`src/rtl/uart_rx_pkg.sv`:
```
// ============================================================================
// Module  : uart_rx_pkg
// Brief   : Shared UART line levels and receiver state encoding.
// Revision: 1.0
// ============================================================================
`default_nettype none

package uart_rx_pkg;

  localparam logic START_BIT = 1'b0;
  localparam logic STOP_BIT  = 1'b1;
  localparam logic IDLE_BIT  = 1'b1;

  typedef enum logic [2:0] {
    ST_IDLE  = 3'd0,
    ST_START = 3'd1,
    ST_DATA  = 3'd2,
    ST_STOP  = 3'd3,
    ST_BREAK = 3'd4
  } rx_state_e;

endpackage

`default_nettype wire

```
`src/rtl/uart_rx_sync.sv`:
```
// ============================================================================
// Module  : uart_rx_sync
// Brief   : Two-flop synchronizer for an asynchronous input that idles high.
// Revision: 1.0
// ============================================================================
`default_nettype none

module uart_rx_sync
  import uart_rx_pkg::*;
(
  input  logic i_clk,
  input  logic i_rst,
  input  logic i_d,
  output logic o_q
);

  logic meta_q;
  logic sync_q;

  // Reset to the idle level so reset release cannot look like a start edge.
  always_ff @(posedge i_clk or posedge i_rst) begin
    if (i_rst) begin
      meta_q <= IDLE_BIT;
      sync_q <= IDLE_BIT;
    end else begin
      meta_q <= i_d;
      sync_q <= meta_q;
    end
  end

  assign o_q = sync_q;

endmodule

`default_nettype wire

```
`src/rtl/uart_rx.sv`:
```
// ============================================================================
// Module  : uart_rx
// Brief   : Oversampling UART receiver, 8N1-style framing with WIDTH data bits.
// Revision: 1.0
// ============================================================================
`default_nettype none

module uart_rx
  import uart_rx_pkg::*;
#(
  parameter int WIDTH      = 8,
  parameter int OVERSAMPLE = 16
) (
  input  logic             i_clk,
  input  logic             i_rst,
  input  logic             i_stb,
  input  logic             i_uart_rx,
  output logic [WIDTH-1:0] o_data,
  output logic             o_valid,
  output logic             o_frame_err,
  output logic             o_busy
);

  localparam int CNT_W  = $clog2(OVERSAMPLE);
  localparam int BIDX_W = (WIDTH > 1) ? $clog2(WIDTH) : 1;
  localparam logic [CNT_W-1:0]  CNT_LAST  = CNT_W'(OVERSAMPLE - 1);
  localparam logic [CNT_W-1:0]  CNT_HALF  = CNT_W'(OVERSAMPLE / 2 - 1);
  localparam logic [BIDX_W-1:0] BIDX_LAST = BIDX_W'(WIDTH - 1);

  logic              rx_s;
  rx_state_e         state_q;
  logic [CNT_W-1:0]  cnt_q;
  logic [BIDX_W-1:0] bidx_q;
  logic [WIDTH-1:0]  shreg_q;
  logic [WIDTH-1:0]  data_q;
  logic              valid_q;
  logic              ferr_q;

  uart_rx_sync u_sync (
    .i_clk (i_clk),
    .i_rst (i_rst),
    .i_d   (i_uart_rx),
    .o_q   (rx_s)
  );

  always_ff @(posedge i_clk or posedge i_rst) begin
    if (i_rst) begin
      state_q <= ST_IDLE;
      cnt_q   <= '0;
      bidx_q  <= '0;
      shreg_q <= '0;
      data_q  <= '0;
      valid_q <= 1'b0;
      ferr_q  <= 1'b0;
    end else begin
      // Pulses last one clock regardless of strobe spacing.
      valid_q <= 1'b0;
      ferr_q  <= 1'b0;
      if (i_stb) begin
        case (state_q)
          ST_IDLE: begin
            if (rx_s == START_BIT) begin
              state_q <= ST_START;
              cnt_q   <= '0;
            end
          end
          ST_START: begin
            if (cnt_q == CNT_HALF) begin
              cnt_q   <= '0;
              bidx_q  <= '0;
              state_q <= (rx_s == START_BIT) ? ST_DATA : ST_IDLE;
            end else begin
              cnt_q <= cnt_q + 1'b1;
            end
          end
          ST_DATA: begin
            if (cnt_q == CNT_LAST) begin
              cnt_q   <= '0;
              shreg_q <= {rx_s, shreg_q[WIDTH-1:1]};
              if (bidx_q == BIDX_LAST) begin
                state_q <= ST_STOP;
              end else begin
                bidx_q <= bidx_q + 1'b1;
              end
            end else begin
              cnt_q <= cnt_q + 1'b1;
            end
          end
          ST_STOP: begin
            if (cnt_q == CNT_LAST) begin
              cnt_q <= '0;
              if (rx_s == STOP_BIT) begin
                data_q  <= shreg_q;
                valid_q <= 1'b1;
                state_q <= ST_IDLE;
              end else begin
                ferr_q  <= 1'b1;
                state_q <= ST_BREAK;
              end
            end else begin
              cnt_q <= cnt_q + 1'b1;
            end
          end
          ST_BREAK: begin
            // A held-low line must return high before a new start is accepted.
            if (rx_s == IDLE_BIT) begin
              state_q <= ST_IDLE;
            end
          end
          default: state_q <= ST_IDLE;
        endcase
      end
    end
  end

  assign o_data      = data_q;
  assign o_valid     = valid_q;
  assign o_frame_err = ferr_q;
  assign o_busy      = (state_q != ST_IDLE);

endmodule

`default_nettype wire

```
`config.mk`:
```
export PLATFORM = asap7
export DESIGN_NAME = uart_rx
export DESIGN_NICKNAME = d
export VERILOG_FILES = /design/src/rtl/uart_rx_pkg.sv /design/src/rtl/uart_rx_sync.sv /design/src/rtl/uart_rx.sv
export SDC_FILE = /design/constraint.sdc
export NUM_CORES = 1
export LEC_CHECK = 0
export BUFFER_PORTS_ARGS = -buffer_cell BUFx2_ASAP7_75t_R
export CAP_MARGIN = 20
export CORE_MARGIN = 1
export CORE_UTILIZATION = 53
export CORNER = BC
export DETAILED_ROUTE_END_ITERATION = 16
export PLACE_DENSITY = 0.78
export SETUP_SLACK_MARGIN = 50.0
export SLEW_MARGIN = 15
export SYNTH_ARGS = -nofsm -noshare
export SYNTH_HDL_FRONTEND = slang
export SYNTH_HIERARCHICAL = 1
export SYNTH_MINIMUM_KEEP_SIZE = 0
export SYNTH_SLANG_ARGS = --single-unit
export TNS_END_PERCENT = 30
```
`constraint.sdc`:
```
# times in ps, capacitances in fF
create_clock -name i_clk -period 160 [get_ports i_clk]
set_input_delay 16 -clock i_clk [delete_from_list [all_inputs] [get_ports i_clk]]
set_output_delay 16 -clock i_clk [all_outputs]
set_load 0.5 [all_outputs]
```
==> results of run 1 <==
-- final timing paths --
path | startpoint | endpoint | cells after the start
max in group asynchronous | i_rst | o_data[1] | 4
min | i_stb | o_valid | 3
max | cnt_q[2] | bidx_q[2] | 5
min reg2reg | u_sync/meta_q | u_sync/o_q | 1
max reg2reg | cnt_q[2] | bidx_q[2] | 5
min in group asynchronous | i_rst | u_sync/o_q | 5
-- logic make-up (layout without fill, tap and decap cells) --
kind of cell	after synthesis	count (layout)	share of synthesized area [%]
AND/OR/NAND/NOR	50	50	21.0
AO/OA/AOI/OAI	39	39	19.3
flip-flops	30	30	49.9
XOR/XNOR	1	1	0.767
buffers and inverters	31	84	8.63
other	2	30	0.384
-- layout make-up --
class | count | share of cell area (%)
multi-input combinational | 90 | 31.5
sequential | 30 | 37.9
inverter | 25 | 3.98
timing repair buffer | 51 | 15.0
tie | 30 | 4.37
clock buffer | 8 | 2.82
tap | 46 | 4.47
-- registers in the layout, summed over array words and instances (netlist names) --
register / flops
o_frame_err: 1
cnt_q: 4
o_data: 8
state_q: 3
shreg_q: 8
u_sync/meta_q: 1
o_valid: 1
bidx_q: 3
u_sync/o_q: 1
-- through the flow --
| step | total power [W] | setup slack, ps | hold slack, ps |
|---|---|---|---|
| final | 0.000978 | -17.5 | 6.47 |
| after global routing | 0.00101 | -21.0 | 5.29 |
| after CTS | 0.000973 | -19.2 | 5.52 |
| after detailed placement | 0.000736 | -20.4 | 15.2 |
| after global placement | 0.000723 | -18.6 | 14.5 |
| after floorplan | 0.000605 | -24.0 | -2.58 |
-- power by group --
part | internal, W | total [W] | switching (W)
Clock | 0.000120 | 0.000212 | 0.0000928
Sequential | 0.000259 | 0.000283 | 0.0000238
Combinational | 0.000245 | 0.000483 | 0.000238
Total | 0.000624 | 0.000978 | 0.000354
-- cell usage in the layout (no fill, tap or decap), drive strengths merged, types with 3 or more instances in the layout --
| cell | count |
|---|---|
| BUF | 59 |
| DFFASRHQN | 30 |
| TIEHI | 30 |
| INV | 25 |
| AND2 | 12 |
| NAND2 | 12 |
| OA21 | 11 |
| AO21 | 9 |
| AOI21 | 8 |
| AND3 | 5 |
| NOR2 | 5 |
| AND4 | 5 |
| AO32 | 4 |
| OAI21 | 4 |
| OR3 | 4 |
| OR4 | 3 |
-- layer usage --
layer | wire, µm | GRT usage [%] | part of all wire, % | vias to the layer above
M1 | - | - | - | 635
M3 | 219 | 15.7 | 54 | 75
M5 | 11 | 2.46 | 2.7 | 0
M6 | 0 | 0 | 0 | 0
M7 | 0 | 0 | 0 | -
M2 | 143 | 15.0 | 35 | 893
M4 | 31 | 2.41 | 7.6 | 13
-- timing repair --
action	in CTS	in global routing
pin swaps	6	4
resized for setup	13	1
endpoints found under the setup margin	39	39
setup buffers	4	3
hold endpoints to repair	3	0
cloned	1	0
hold buffers	6	0
-- worst max-delay path, delay by kind of cell (launching register included) --
family / cells / cell delay (ps)
simple gates: 2 / 64
compound gates: 3 / 53
flops: 1 / 48
==> flow_metrics.env, run 1 <==
export IMPL_ir_drop_v=0.0128
export IMPL_finalSetupViolCount=23
export IMPL_crit_arrival_ps=202
export IMPL_dp_hpwl_um=297
export IMPL_synth_seq_area_share_pct=49.9
export IMPL_final_cell_area_um2=30.0
export IMPL_post_route_drc_count=0
export IMPL_yosysWarningCount=33
export IMPL_finalCritPeriodShare_pct=111
export IMPL_r2r_setup_slack_ps=-17
export IMPL_worstMarginPinSlew_ps=71.3
export IMPL_syn_to_final_growth_pct=31.6
export IMPL_finalNonFillerCells=280
export IMPL_path_class="reg -> reg"
export IMPL_leakagePower_nw=17.2
export IMPL_ys_ff_latch=30
export IMPL_root_buffer="BUFx2"
export IMPL_grt_usage_pct=7.34
export IMPL_cellPowerDensity_nw_per_um2=32600
export IMPL_yosys_top_cells_area="DFFASRHQNx1, OA21x2, NAND2x1, AND2x2, AOI21x1"
export IMPL_failed_checks="setup timing"
export IMPL_antenna_cells=0
export IMPL_final_max_slew_viol_count=0
export IMPL_synth_top_area_cell="DFFASRHQNx1"
export IMPL_start_util_pct=56.7
export IMPL_place_inst=258
export IMPL_grt_pass1_vias=1558
export IMPL_die_x_um=8.56
export IMPL_synth_main_ff_cell="DFFASRHQNx1"
export IMPL_endpoint_kind="flip-flop"
export IMPL_cp_max_fo=5
export IMPL_htreeDepth=2
export IMPL_grt_pass1_wl_um=694
export IMPL_async_reset_ff_share_pct=100
export IMPL_grt_max_degree=29
export IMPL_setup_slack_ps=-17.5
export IMPL_synth_common_cells="DFFASRHQNx1, INVx1, NAND2x1"
export IMPL_max_freq_mhz=5630
export IMPL_place_area_um2=27.7
export IMPL_synth_most_common_cell="DFFASRHQNx1"
export IMPL_final_util_pct=74.6
export IMPL_clk_latency_ps=36
export IMPL_finalHoldViolCount=0
export IMPL_regArea_um2=11.4
export IMPL_cts_buffers=5
export IMPL_setup_tns_final_ps=-265
export IMPL_antenna_left=0
export IMPL_die_y_um=8.56
export IMPL_critPathMaxStageDelay_ps=48
export IMPL_portBuffers=14
export IMPL_clk_pin_slew_ps=19
export IMPL_ys_types=35
export IMPL_first_pass_iters=2
export IMPL_multi_input_area_um2=9.45
export IMPL_finClkSkew_ps=2.95
export IMPL_rsz0062_at_grt="yes"
export IMPL_crit_path_start_kind="flip-flop"
export IMPL_maxSlewHeadroom_pct=77.7
export IMPL_clockBufferDepth=2
export IMPL_avgRoutedWirePerCell_um=1.45
export IMPL_gp_congestion=0.510
export IMPL_cts_tree="done"
export IMPL_synth_area_per_cell_um2=0.149
export IMPL_drt_initial_drc_count=17
export IMPL_vias_per_cell=5.77
export IMPL_slowest_stage="DFFASRHQNx1"
export IMPL_crit_chain="OR3x2, AO211x2, OA22x2, OR5x1, AOI21x1"
export IMPL_synth_top_cell_area_share_pct=49.9
export IMPL_critPathRequiredTime_ps=184
export IMPL_design_die_area_um2=73.3
export IMPL_pin_count=15
export IMPL_period_minus_slack_ps=177
export IMPL_syn_area_um2=22.8
export IMPL_status="finished with violations"
export IMPL_grt_overflow_total=0
export IMPL_clock_sinks=30
export IMPL_dr_total_vias=1616
export IMPL_final_nets=237
export IMPL_rows=23
export IMPL_wirelength_um=406
export IMPL_synthCells=153
export IMPL_hold_path_class="in -> reg"
export IMPL_drv_cap=0
export IMPL_drive_gt1_share_pct=41.0
export IMPL_fill_cells=195
export IMPL_core_um2=40.2
(Power assumes the default switching activity.)
==> run 2: changes to the inputs <==
--- a/config.mk
+++ b/config.mk
@@ -12,6 +12,7 @@
 export CORNER = BC
 export DETAILED_ROUTE_END_ITERATION = 16
 export PLACE_DENSITY = 0.78
+export REMOVE_ABC_BUFFERS = 1
 export SETUP_SLACK_MARGIN = 50.0
 export SLEW_MARGIN = 15
 export SYNTH_ARGS = -nofsm -noshare
==> run 2 against run 1 <==
  * The flow still finishes with violations (setup timing)
  * Cell area rose by 0.73%
  * Core utilization rose by 0.54 points
  * Power fell by 0.40%
  * Hold slack got worse by 1.4 ps
  * Combinational power rose by 4.8%
  * Clock power fell by 16%
  * Routed wire length rose by 4.9%
  * Cell count rose by 1.1%
  * Clock skew fell by 0.26 ps
  * Worst setup slack got worse by 7.6 ps
  * Count of clock-buffer cells in the layout fell by 2
  * First-iteration DRC count rose to 4.2 times the previous value
  * Critical endpoint is now state_q[2]
==> flow_metrics.env, run 2 (synthesis results as in run 1) <==
export IMPL_slowest_stage="DFFASRHQNx1"
export IMPL_crit_path_start_kind="flip-flop"
export IMPL_hold_path_class="in -> reg"
export IMPL_final_nets=240
export IMPL_leakagePower_nw=17.6
export IMPL_layout_commonest_cell="BUFx3"
export IMPL_final_max_slew_viol_count=0
export IMPL_htreeDepth=2
export IMPL_wirelength_um=426
export IMPL_worst_r2r_endpoint="state_q[2]"
export IMPL_cp_top_family="flip-flops"
export IMPL_antenna_left=0
export IMPL_layout_common_cells="BUFx3, DFFASRHQNx1, TIEHIx1"
export IMPL_critPathBufInv=1
export IMPL_drt_initial_drc_count=72
export IMPL_grt_max_degree=29
export IMPL_place_inst=258
export IMPL_status="finished with violations"
export IMPL_dr_total_vias=1652
export IMPL_clk_latency_ps=37
export IMPL_setup_slack_ps=-25.0
export IMPL_finalHoldViolCount=0
export IMPL_syn_to_final_growth_pct=32.5
export IMPL_rsz0062_at_grt="yes"
export IMPL_m2Wirelength_um=150
export IMPL_finalSetupViolCount=23
export IMPL_critPathMaxStageDelay_ps=55
export IMPL_grt_pass1_vias=1605
export IMPL_final_util_pct=75.1
export IMPL_r2r_cells=6
export IMPL_ir_drop_v=0.0131
export IMPL_crit_chain="BUFx3, XNOR2x1, AO32x1, AO21x2, OR4x2, OAI21x1"
export IMPL_die_y_um=8.56
export IMPL_die_x_um=8.56
export IMPL_endpoint_kind="flip-flop"
export IMPL_failed_checks="setup timing"
export IMPL_cp_depth=6
export IMPL_route_m4_wl_um=33
export IMPL_maxSlewHeadroom_pct=80.8
export IMPL_core_um2=40.2
export IMPL_cts_buffers=5
export IMPL_post_route_drc_count=0
export IMPL_grt_usage_pct=7.62
export IMPL_fill_cells=191
export IMPL_max_freq_mhz=5400
export IMPL_root_buffer="BUFx2"
export IMPL_path_class="reg -> reg"
export IMPL_antenna_cells=0
export IMPL_r2r_start="state_q[2]"
export IMPL_drive_gt1_share_pct=41.8
export IMPL_pin_count=15
export IMPL_r2r_setup_slack_ps=-25
export IMPL_design_die_area_um2=73.3
export IMPL_critPathLaunch="state_q[2]"
export IMPL_clockBufferDepth=2
export IMPL_critPathRequiredTime_ps=186
export IMPL_cellPowerDensity_nw_per_um2=32200
export IMPL_clk_pin_slew_ps=22
export IMPL_first_pass_iters=2
export IMPL_period_minus_slack_ps=185
export IMPL_drv_cap=0
export IMPL_m3WireLength_um=231
export IMPL_vias_per_cell=5.84
export IMPL_finalNonFillerCells=283
export IMPL_grt_pass1_wl_um=723
export IMPL_finalCritPeriodShare_pct=116
export IMPL_cts_tree="done"
export IMPL_worstMarginPinSlew_ps=61.3
export IMPL_cp_max_fo=4
export IMPL_finClkSkew_ps=2.69
export IMPL_crit_arrival_ps=211
export IMPL_clock_sinks=30
export IMPL_grt_overflow_total=0
export IMPL_start_util_pct=56.7
export IMPL_endpoint="state_q[2]"
export IMPL_dp_hpwl_um=296
export IMPL_rows=23
export IMPL_avgRoutedWirePerCell_um=1.51
export IMPL_portBuffers=14
export IMPL_gp_congestion=0.503
[run 2: final cells by class]
class	instances	area [µm²]	area share [%]
repair buffers	54	4.81	15.9
well taps	46	1.34	4.44
clock buffers	6	0.539	1.78
flip-flops and latches	30	11.4	37.6
clock inverters	2	0.146	0.482
multi-input cells	90	9.49	31.4
inverters	25	1.21	4.00
tie cells	30	1.31	4.34
[run 2: repair_timing]
item                                    CTS  global route
cloned                                    1             0
endpoints found under the setup margin   39            39
hold buffers                              6             0
pin swaps                                 9             5
endpoints found under the hold margin     3             0
setup buffers                            10             0
gates resized for setup                  13             3
[run 2: power breakdown]
group	leakage [nW]	internal, W	switching [W]
registers	3.38	0.000259	0.0000302
clock network	0.468	0.0000766	0.000102
logic	13.8	0.000263	0.000243
[run 2: worst reg2reg max path, stage by stage (launching register included)]
cell	delay, ps
DFFASRHQNx1	55
BUFx3	21
XNOR2x1	15
AO32x1	23
AO21x2	23
OR4x2	31
OAI21x1	7
[run 2: metal layers]
metal	global-route usage (%)	vias up	part of all wire, %
M1	-	641	-
M2	15.8	899	35
M3	16.3	101	54
M4	2.25	11	7.7
M5	2.58	0	2.3
M6	0	0	0
M7	0	-	0
[run 2: worst min path at each step]
stage / start / to / slack, ps / cells after the start
2_1_floorplan: i_rst / u_sync/meta_q / -3 / 1
3_3_place_gp: i_rst / u_sync/meta_q / 15 / 2
3_5_place_dp: i_rst / u_sync/meta_q / 16 / 2
4_1_cts: i_stb / o_valid / 4 / 3
5_1_grt: i_stb / o_valid / 4 / 3
6_report: i_stb / o_valid / 5 / 3
[run 2: metrics by stage]
stage	hold slack, ps	setup TNS (ps)	worst slack [ps]	cell area [µm²]	power [W]
after floorplan	-2.58	-591	-41.5	23.3	0.000592
after global placement	14.6	-123	-19.1	27.7	0.000723
after detailed placement	15.7	-180	-22.8	27.7	0.000735
after CTS	4.34	-314	-17.8	30.1	0.000959
after global routing	4.22	-431	-25.4	30.2	0.000997
final	5.07	-382	-25.0	30.2	0.000974
==> run 3: changes to the inputs <==
--- a/config.mk
+++ b/config.mk
@@ -20,4 +20,4 @@
 export SYNTH_HIERARCHICAL = 1
 export SYNTH_MINIMUM_KEEP_SIZE = 0
 export SYNTH_SLANG_ARGS = --single-unit
-export TNS_END_PERCENT = 30
+export TNS_END_PERCENT = 50
==> constraint.sdc (replaced) <==
# times in ps, capacitances in fF
create_clock -name i_clk -period 170 [get_ports i_clk]
set_input_delay 17 -clock i_clk [delete_from_list [all_inputs] [get_ports i_clk]]
set_output_delay 17 -clock i_clk [all_outputs]
set_load 0.5 [all_outputs]
==> run 3 against run 2 <==
  * The flow still finishes with violations (setup timing)
  * Maximum frequency grew 4.5%
  * Combinational power down 6.5%
  * Sequential share of layout area grew 0.42 points
  * Power fell by 3.2%
  * First-iteration DRC count down 51%
  * Critical endpoint unchanged
  * Largest cell class unchanged
  * Largest power group unchanged
  * Highest routed layer unchanged
==> flow_metrics.env, run 3 (synthesis results as in run 1) <==
export IMPL_start_util_pct=56.7
export IMPL_r2r_setup_slack_ps=-7
export IMPL_dp_hpwl_um=298
export IMPL_finalCritPeriodShare_pct=104
export IMPL_r2r_cells=6
export IMPL_htreeDepth=2
export IMPL_clk_latency_ps=37
export IMPL_layout_common_cells="BUFx3, DFFASRHQNx1, TIEHIx1"
export IMPL_setup_slack_ps=-7.12
export IMPL_critPathRequiredTime_ps=195
export IMPL_critPathMaxStageDelay_ps=45
export IMPL_cp_max_fo=6
export IMPL_maxSlewHeadroom_pct=80.3
export IMPL_cellPowerDensity_nw_per_um2=31500
export IMPL_crit_path_start_kind="flip-flop"
export IMPL_worst_hold_path_endpoint="bidx_q[1]"
export IMPL_p_total_w=0.000943
export IMPL_status="finished with violations"
export IMPL_root_buffer="BUFx2"
export IMPL_fin_hold_ws_ps=3.90
export IMPL_wirelength_um=398
export IMPL_clock_sinks=30
export IMPL_max_freq_mhz=5650
export IMPL_grt_max_degree=29
export IMPL_dr_total_vias=1596
export IMPL_finalSetupViolCount=8
export IMPL_final_max_slew_viol_count=0
export IMPL_post_route_drc_count=0
export IMPL_vias_per_cell=5.72
export IMPL_hp_start="i_stb"
export IMPL_grt_pass1_vias=1544
export IMPL_hold_depth=3
export IMPL_crit_chain="BUFx3, AND2x4, AO32x1, AO21x2, OR4x2, OAI21x1"
export IMPL_cts_tree="done"
export IMPL_cp_top_family="compound AO/OA/AOI/OAI gates"
export IMPL_finalNonFillerCells=279
export IMPL_fill_cells=191
export IMPL_ir_drop_v=0.0137
export IMPL_core_um2=40.2
export IMPL_clk_pin_slew_ps=23
export IMPL_cts_buffers=5
export IMPL_rsz0062_at_grt="yes"
export IMPL_slowest_stage="DFFASRHQNx1"
export IMPL_finClkSkew_ps=3.36
export IMPL_endpoint_kind="flip-flop"
export IMPL_hold_path_class="in -> reg"
export IMPL_multi_input_area_um2=9.45
export IMPL_final_util_pct=74.3
export IMPL_final_nets=236
export IMPL_grt_overflow_total=0
export IMPL_finalHoldViolCount=0
export IMPL_layout_commonest_cell="BUFx3"
export IMPL_antenna_left=0
export IMPL_design_die_area_um2=73.3
export IMPL_grt_usage_pct=7.26
export IMPL_gp_congestion=0.506
export IMPL_drv_cap=0
export IMPL_first_pass_iters=2
export IMPL_antenna_cells=0
export IMPL_portBuffers=14
export IMPL_critPathBufInv=1
export IMPL_worst_r2r_endpoint="state_q[2]"
export IMPL_grt_pass1_wl_um=696
export IMPL_r2r_start="state_q[2]"
export IMPL_place_ws_ps=-12.6
export IMPL_die_y_um=8.56
export IMPL_path_class="reg -> reg"
export IMPL_place_inst=257
export IMPL_regArea_um2=11.4
export IMPL_rows=23
export IMPL_syn_to_final_growth_pct=31.1
export IMPL_avgRoutedWirePerCell_um=1.43
export IMPL_die_x_um=8.56
export IMPL_failed_checks="setup timing"
export IMPL_pin_count=15
export IMPL_drt_initial_drc_count=35
export IMPL_period_minus_slack_ps=177
export IMPL_worstMarginPinSlew_ps=63.1
export IMPL_drive_gt1_share_pct=40.8
export IMPL_leakagePower_nw=16.9
export IMPL_clockBufferDepth=2
export IMPL_crit_arrival_ps=202
[run 3: worst max-delay path by stage]
stage | from | endpoint | slack [ps] | cells past startpoint
3_5_place_dp | cnt_q[0] | bidx_q[2] | -13 | 5
3_3_place_gp | cnt_q[0] | bidx_q[2] | -9 | 5
2_1_floorplan | cnt_q[0] | o_data[0] | -31 | 4
4_1_cts | cnt_q[1] | bidx_q[2] | -7 | 5
6_report | state_q[2] | state_q[2] | -7 | 6
5_1_grt | cnt_q[1] | bidx_q[2] | -11 | 5
[run 3: where the power goes]
group          internal (W)  switching [W]  leakage, nW
clock network      0.000109      0.0000960        0.663
registers          0.000243      0.0000210         3.38
logic              0.000246       0.000228         12.9
total              0.000598       0.000344         16.9
[run 3: per-stage QoR]
stage / setup TNS, ps / instance area [µm²]
6_report: -17.9 / 29.9
5_1_grt: -75.9 / 29.9
4_1_cts: -35.6 / 29.7
3_5_place_dp: -32.0 / 27.6
3_3_place_gp: -14.2 / 27.6
2_1_floorplan: -367 / 23.3
[run 3: what timing repair did]
item                                   in CTS  in global routing
setup buffers                               5                  1
setup endpoints to repair                  34                 37
hold buffers                                7                  0
endpoints found under the hold margin       5                  0
pin swaps                                   9                  9
gates resized for setup                     9                  4
cloned                                      1                  0
[run 3: worst register-to-register path, stage by stage (launching register included)]
cell and delay [ps]:
DFFASRHQNx1 45, BUFx3 19, AND2x4 17, AO32x1 23, AO21x2 23, OR4x2 33, OAI21x1 6
[run 3: metal layers]
layer	vias to the layer above	wire length (µm)	global-route usage, %
M7	-	0	0
M6	0	0	0
M5	0	12	2.58
M4	13	27	2.03
M3	73	217	15.8
M2	876	141	14.7
M1	634	-	-
[run 3: area by class of cell]
cell class                      count  share of cell area, %
Inverter                           25                   4.00
Clock inverter                      1                  0.293
Sequential cell                    30                   38.0
Multi-Input combinational cell     90                   31.6
Timing Repair Buffer               50                   14.6
Tap cell                           46                   4.49
Tie cell                           30                   4.39
Clock buffer                        7                   2.59
